<file path="src/rtl/register_file_pkg.sv">
// Shared widths, dump-sequencer state encoding and helpers for the MIPS register file.
package register_file_pkg;

  localparam int unsigned NB_DATA = 32;
  localparam int unsigned NB_REG  = 5;
  localparam int unsigned N_REGS  = 2 ** NB_REG;

  typedef enum logic [1:0] {
    DumpIdle = 2'b00,
    DumpSend = 2'b01,
    DumpDone = 2'b10
  } dump_state_e;

  function automatic logic is_last_index(input logic [NB_REG-1:0] idx);
    return idx == NB_REG'(N_REGS - 1);
  endfunction

endpackage

</file>
<file path="src/rtl/regfile_dump_ctrl.sv">
// Dump sequencer: walks register indices 0..N_REGS-1 under a valid/ready handshake and tells
// the storage owner when and which word to load into the dump output register.
module regfile_dump_ctrl
  import register_file_pkg::*;
(
  input  logic              i_clock,
  input  logic              i_reset_n,
  input  logic              i_dump_start,
  input  logic              i_dump_ready,
  output logic              o_dump_valid,
  output logic              o_dump_busy,
  output logic              o_dump_done,
  output logic [NB_REG-1:0] o_dump_index,
  output logic              o_load_en,
  output logic [NB_REG-1:0] o_load_index
);

  dump_state_e       state_q, state_d;
  logic [NB_REG-1:0] index_q, index_d;

  always_ff @(posedge i_clock or negedge i_reset_n) begin
    if (!i_reset_n) begin
      state_q <= DumpIdle;
      index_q <= '0;
    end else begin
      state_q <= state_d;
      index_q <= index_d;
    end
  end

  always_comb begin
    state_d      = state_q;
    index_d      = index_q;
    o_load_en    = 1'b0;
    o_load_index = index_q + NB_REG'(1);

    unique case (state_q)
      DumpIdle: begin
        if (i_dump_start) begin
          state_d      = DumpSend;
          index_d      = '0;
          o_load_en    = 1'b1;
          o_load_index = '0;
        end
      end
      DumpSend: begin
        // valid is implied in this state, so ready alone completes the handshake
        if (i_dump_ready) begin
          if (is_last_index(index_q)) begin
            state_d = DumpDone;
          end else begin
            index_d   = index_q + NB_REG'(1);
            o_load_en = 1'b1;
          end
        end
      end
      DumpDone: begin
        state_d = DumpIdle;
        index_d = '0;
      end
      default: begin
        state_d = DumpIdle;
        index_d = '0;
      end
    endcase
  end

  assign o_dump_valid = (state_q == DumpSend);
  assign o_dump_done  = (state_q == DumpDone);
  assign o_dump_busy  = (state_q != DumpIdle);
  assign o_dump_index = index_q;

endmodule

</file>
<file path="src/rtl/register_file.sv">
// 32 x 32-bit MIPS register file: one write port, two bypassed combinational read ports and a
// handshaked dump stream for the debug unit.
module register_file
  import register_file_pkg::*;
(
  input  logic               i_clock,
  input  logic               i_reset_n,
  input  logic               i_write_enable,
  input  logic [NB_REG-1:0]  i_write_register,
  input  logic [NB_DATA-1:0] i_write_data,
  input  logic [NB_REG-1:0]  i_read_register_a,
  input  logic [NB_REG-1:0]  i_read_register_b,
  output logic [NB_DATA-1:0] o_data_a,
  output logic [NB_DATA-1:0] o_data_b,
  input  logic               i_dump_start,
  input  logic               i_dump_ready,
  output logic               o_dump_valid,
  output logic [NB_REG-1:0]  o_dump_index,
  output logic [NB_DATA-1:0] o_dump_data,
  output logic               o_dump_busy,
  output logic               o_dump_done
);

  logic [NB_DATA-1:0] regs_q [N_REGS];
  logic [NB_DATA-1:0] dump_data_q;
  logic               load_en;
  logic [NB_REG-1:0]  load_index;
  logic               write_hit;

  assign write_hit = i_write_enable && (i_write_register != '0);

  // r0 is never written, so it stays at its reset value of zero
  always_ff @(posedge i_clock or negedge i_reset_n) begin
    if (!i_reset_n) begin
      for (int i = 0; i < N_REGS; i++) begin
        regs_q[i] <= '0;
      end
    end else if (write_hit) begin
      regs_q[i_write_register] <= i_write_data;
    end
  end

  always_comb begin
    o_data_a = '0;
    if (i_read_register_a != '0) begin
      if (write_hit && (i_write_register == i_read_register_a)) begin
        o_data_a = i_write_data;
      end else begin
        o_data_a = regs_q[i_read_register_a];
      end
    end
  end

  always_comb begin
    o_data_b = '0;
    if (i_read_register_b != '0) begin
      if (write_hit && (i_write_register == i_read_register_b)) begin
        o_data_b = i_write_data;
      end else begin
        o_data_b = regs_q[i_read_register_b];
      end
    end
  end

  regfile_dump_ctrl u_dump_ctrl (
    .i_clock      (i_clock),
    .i_reset_n    (i_reset_n),
    .i_dump_start (i_dump_start),
    .i_dump_ready (i_dump_ready),
    .o_dump_valid (o_dump_valid),
    .o_dump_busy  (o_dump_busy),
    .o_dump_done  (o_dump_done),
    .o_dump_index (o_dump_index),
    .o_load_en    (load_en),
    .o_load_index (load_index)
  );

  // Samples storage, not the bypass path: a write on the loading edge is not captured
  always_ff @(posedge i_clock or negedge i_reset_n) begin
    if (!i_reset_n) begin
      dump_data_q <= '0;
    end else if (load_en) begin
      dump_data_q <= regs_q[load_index];
    end
  end

  assign o_dump_data = dump_data_q;

endmodule

</file>
<file path="config.mk">
export PLATFORM = asap7
export DESIGN_NAME = register_file
export DESIGN_NICKNAME = d
export VERILOG_FILES = /design/src/rtl/register_file_pkg.sv /design/src/rtl/regfile_dump_ctrl.sv /design/src/rtl/register_file.sv
export SDC_FILE = /design/constraint.sdc
export NUM_CORES = 2
export LEC_CHECK = 0
export CORE_MARGIN = 1
export CORE_UTILIZATION = 30
export CORNER = BC
export CTS_BUF_LIST = BUFx2_ASAP7_75t_R BUFx4_ASAP7_75t_R BUFx8_ASAP7_75t_R
export DETAILED_ROUTE_END_ITERATION = 6
export DONT_BUFFER_PORTS = 1
export SYNTH_ARGS = -nofsm -noshare
export SYNTH_HDL_FRONTEND = slang
export SYNTH_SLANG_ARGS = --single-unit
</file>
<file path="constraint.sdc">
# times in ps, capacitances in fF
create_clock -name i_clock -period 397 [get_ports i_clock]
set_input_delay 79.4 -clock i_clock [delete_from_list [all_inputs] [get_ports i_clock]]
set_output_delay 79.4 -clock i_clock [all_outputs]
set_load 0.5 [all_outputs]
</file>
==> summary.md <==
| Metric | Value |
|---|---|
| Syn avg cell area | 0.124 um2 |
| Drt pass-1 iters | 5 |
| H-tree Lvls | 4 |
| Failing checks | max-slew violations, negative setup slack |
| Share of cells above drive strength 1 | 26.8% |
| # port buffers | 0 |
| Yosys cell types | 42 |
| First-pass GRT wire length | a little over 60 mm |
| Hold path depth | 2 |
| Clk sinks | 1,031 |
| Placed insts | around 10,000 |
| Die Height | 63.4 um |
| Core Box Area | 3760 um2 |
| P&R area growth vs syn | 10.3% |
| Final period utilization | 128% |
| Clock insertion delay at the later pin of the skew report | 101 ps |
| Vias in the first global route | 78,395 |
| Footprint of the multi-input gates | 641 um2 |
| M3 WL | 21.8 mm |
| Slew margin rel. | -57.4% |
| Post-Layout Cell Count | roughly 11,000 |
| Worst EP required | ~320 ps |
| IO Pins | approximately 160 |
| WL M4 | 9.59 mm |
| CTS tree | done |
| Slew Limit Fails | 139 |
| Post-synthesis register bit count | 1,031 |
| Commonest non-fill, non-tap cell in the layout | AO21x1 |
| Power, Total | 20.4 mW |
| Max cap viols | 0 |
| R2R cell count | 7 |
| PD cells | 16,400 nW/um2 |
| Total global-route track usage | 13.3% |
| GPL Wtd Cong | roughly 0.6 |
| Total wire length | 47.9 mm |
| Chip Width | 63.4 um |
| Antenna Cells | 0 |
| Seq/Total Area, Yosys | 34.6% |
| Pre-CTS setup slack | -204 ps |
| Most frequent cells in the layout | AO21x1, NOR2x1, DFFASRHQNx1, TIEHIx1, OA211x2 |
| Worst setup EP type | output pin |
| Leakage power | 669 nW |
| Vias per cell | between 9 and 10 |
| Setup CP Type | in2out |
| Row count | 227 |
| Routed WL per cell | 4.44 um |
| Pin count of the biggest net entering global routing | about 280 |
| Clk root buf | BUFx8 |
| Fill count | between 15,000 and 20,000 |
| Post-DP HPWL | 29.4 mm |
| Highest Signal Layer | M7 |
| Setup Skew | slightly below 9 ps |
| CTS Buffer Depth | 4 |
| Initial core utilization | between 30% and 40% |
| Final setup viols | 65 |
| Clk pin slew, worst setup/hold paths | 11 ps |
| Least-Margin Pin Slew | 504 ps |
| DRC Markers | 0 |
| Initial drt markers | 3,623 |
| Worst R2R Setup Slack | -3 ps |
| Status | complete, but fails checks |
| Final TNS setup | -4162 ps |
| Worst setup margin | -112 ps |
| Asr flop ratio synth | 100% |
| Final Util | 33.2% |
| Final Net Count | 10,051 |
| Mapped Area | 1130 um2 |
| HP Class | in2reg |
| Final ANT Viol Nets | 0 |
| Worst Path Max Fanout | 112 |
| Die area | 4020 um2 |
| Grt ovf | 0 |
| Routed M2 length | between 10 and 15 mm |
| Min cycle time layout | 509 ps |
| RSZ-0062 raised after global routing | true |
| Via count | ~100k |
| Cell count after synthesis | 9,143 |
| FF/Latch Area | 391 um2 |
| Highest clock rate | 1.97 GHz |
| Startpoint types | input pin |
| Synth Flop Type | DFFASRHQNx1 |
| Critical path data arrival time | 429 ps |
| YS warnings | 1 |
| Final hold vios | 0 |
| VDD IR-drop max | 8210 uV |
| Total CTS buffers | 142 |
[power by group]
group	total, mW	internal, mW	switching (mW)
clock	3.80	2.21	1.60
sequential	6.37	4.98	1.39
combinational	10.2	5.09	5.15
total	20.4	12.3	8.13
[area by class of cell]
class / count / share of cell area, %
Inverter: 660 / 2.36
Sequential cell: 1031 / 31.3
Clock buffer: 223 / 2.79
Multi-Input combinational cell: 6468 / 51.4
Timing Repair Buffer: 665 / 6.84
Tap cell: 683 / 1.60
Clock inverter: 15 / 0.0830
Tie cell: 1031 / 3.61
[per-layer routing]
layer  track usage [%]  vias up
M7               0.113        -
M6              0.0549        4
M5                3.02       78
M4                7.82     1111
M3                25.6    11015
M2                29.0    58072
M1                   -    32639
[sequential cells by signal, indices dropped and copies added (netlist names)]
name	flops
u_dump_ctrl.o_dump_index	5
regs_q	992
u_dump_ctrl.state_q	2
o_dump_data	32
[synthesized netlist by cell type (all sizes together) (29+ instances only)]
| master | number | area, um2 |
|---|---|---|
| OAI22 | 61 | 8.89 |
| AOI21 | 38 | 4.43 |
| NOR2 | 1124 | 98.3 |
| NAND2 | 954 | 83.5 |
| OA22 | 29 | 4.23 |
| OR3 | 475 | 41.6 |
| OR2 | 43 | 3.76 |
| AO21 | 1392 | 122 |
| OA21 | 260 | 26.5 |
| OR4 | 79 | 8.06 |
| INV | 660 | 28.9 |
| AND2 | 328 | 28.7 |
| OA211 | 1001 | 117 |
| AND3 | 128 | 11.2 |
| AO221 | 231 | 33.7 |
| OAI21 | 38 | 4.43 |
| AOI211 | 38 | 6.65 |
| AO32 | 100 | 11.7 |
| BUF | 983 | 72.9 |
| DFFASRHQN | 1031 | 391 |
[critical path, cell delays in order]
cell	delay (ps)
OA211x2	116
OR3x1	23
AND3x1	13
OR3x1	20
AO22x2	21
[path summary, 6_finish.rpt]
check,start,end
min in group asynchronous,i_reset_n,regs_q[23]
min,i_write_data[14],regs_q[782]
min reg2reg,o_dump_data[30],o_dump_data[30]
max,i_read_register_b[2],o_data_b[29]
max reg2reg,u_dump_ctrl.o_dump_index[1],o_dump_data[20]
max in group asynchronous,i_reset_n,regs_q[42]
[through the flow]
step	cell area (um2)	hold slack, ps
after detailed placement	1180	50.6
final	1250	20.7
after CTS	1230	0.356
after global placement	1180	50.4
after global routing	1250	13.0
after floorplan	1180	37.2
[cell families (layout without fill, tap and decap cells)]
kind of cell | Yosys count | count (layout) | synth area share [%]
AOI/OAI and AO/OA | 3295 | 3295 | 31.6
xor gates and xnor gates | 13 | 13 | 0.186
buffers and inverters | 1643 | 1563 | 9.00
DFF | 1031 | 1031 | 34.6
other | 1 | 1031 | 0.00387
and+or+nand+nor | 3160 | 3160 | 24.6
[repair_timing]
action,4_1_cts,5_1_grt
gates resized for setup,90,127
cloned,20,30
endpoints found under the setup margin,47,64
hold endpoints to repair,683,0
pin swaps,123,67
setup buffers,39,36
hold buffers,54,0
No activity file was read; power rests on OpenSTA's default activity.
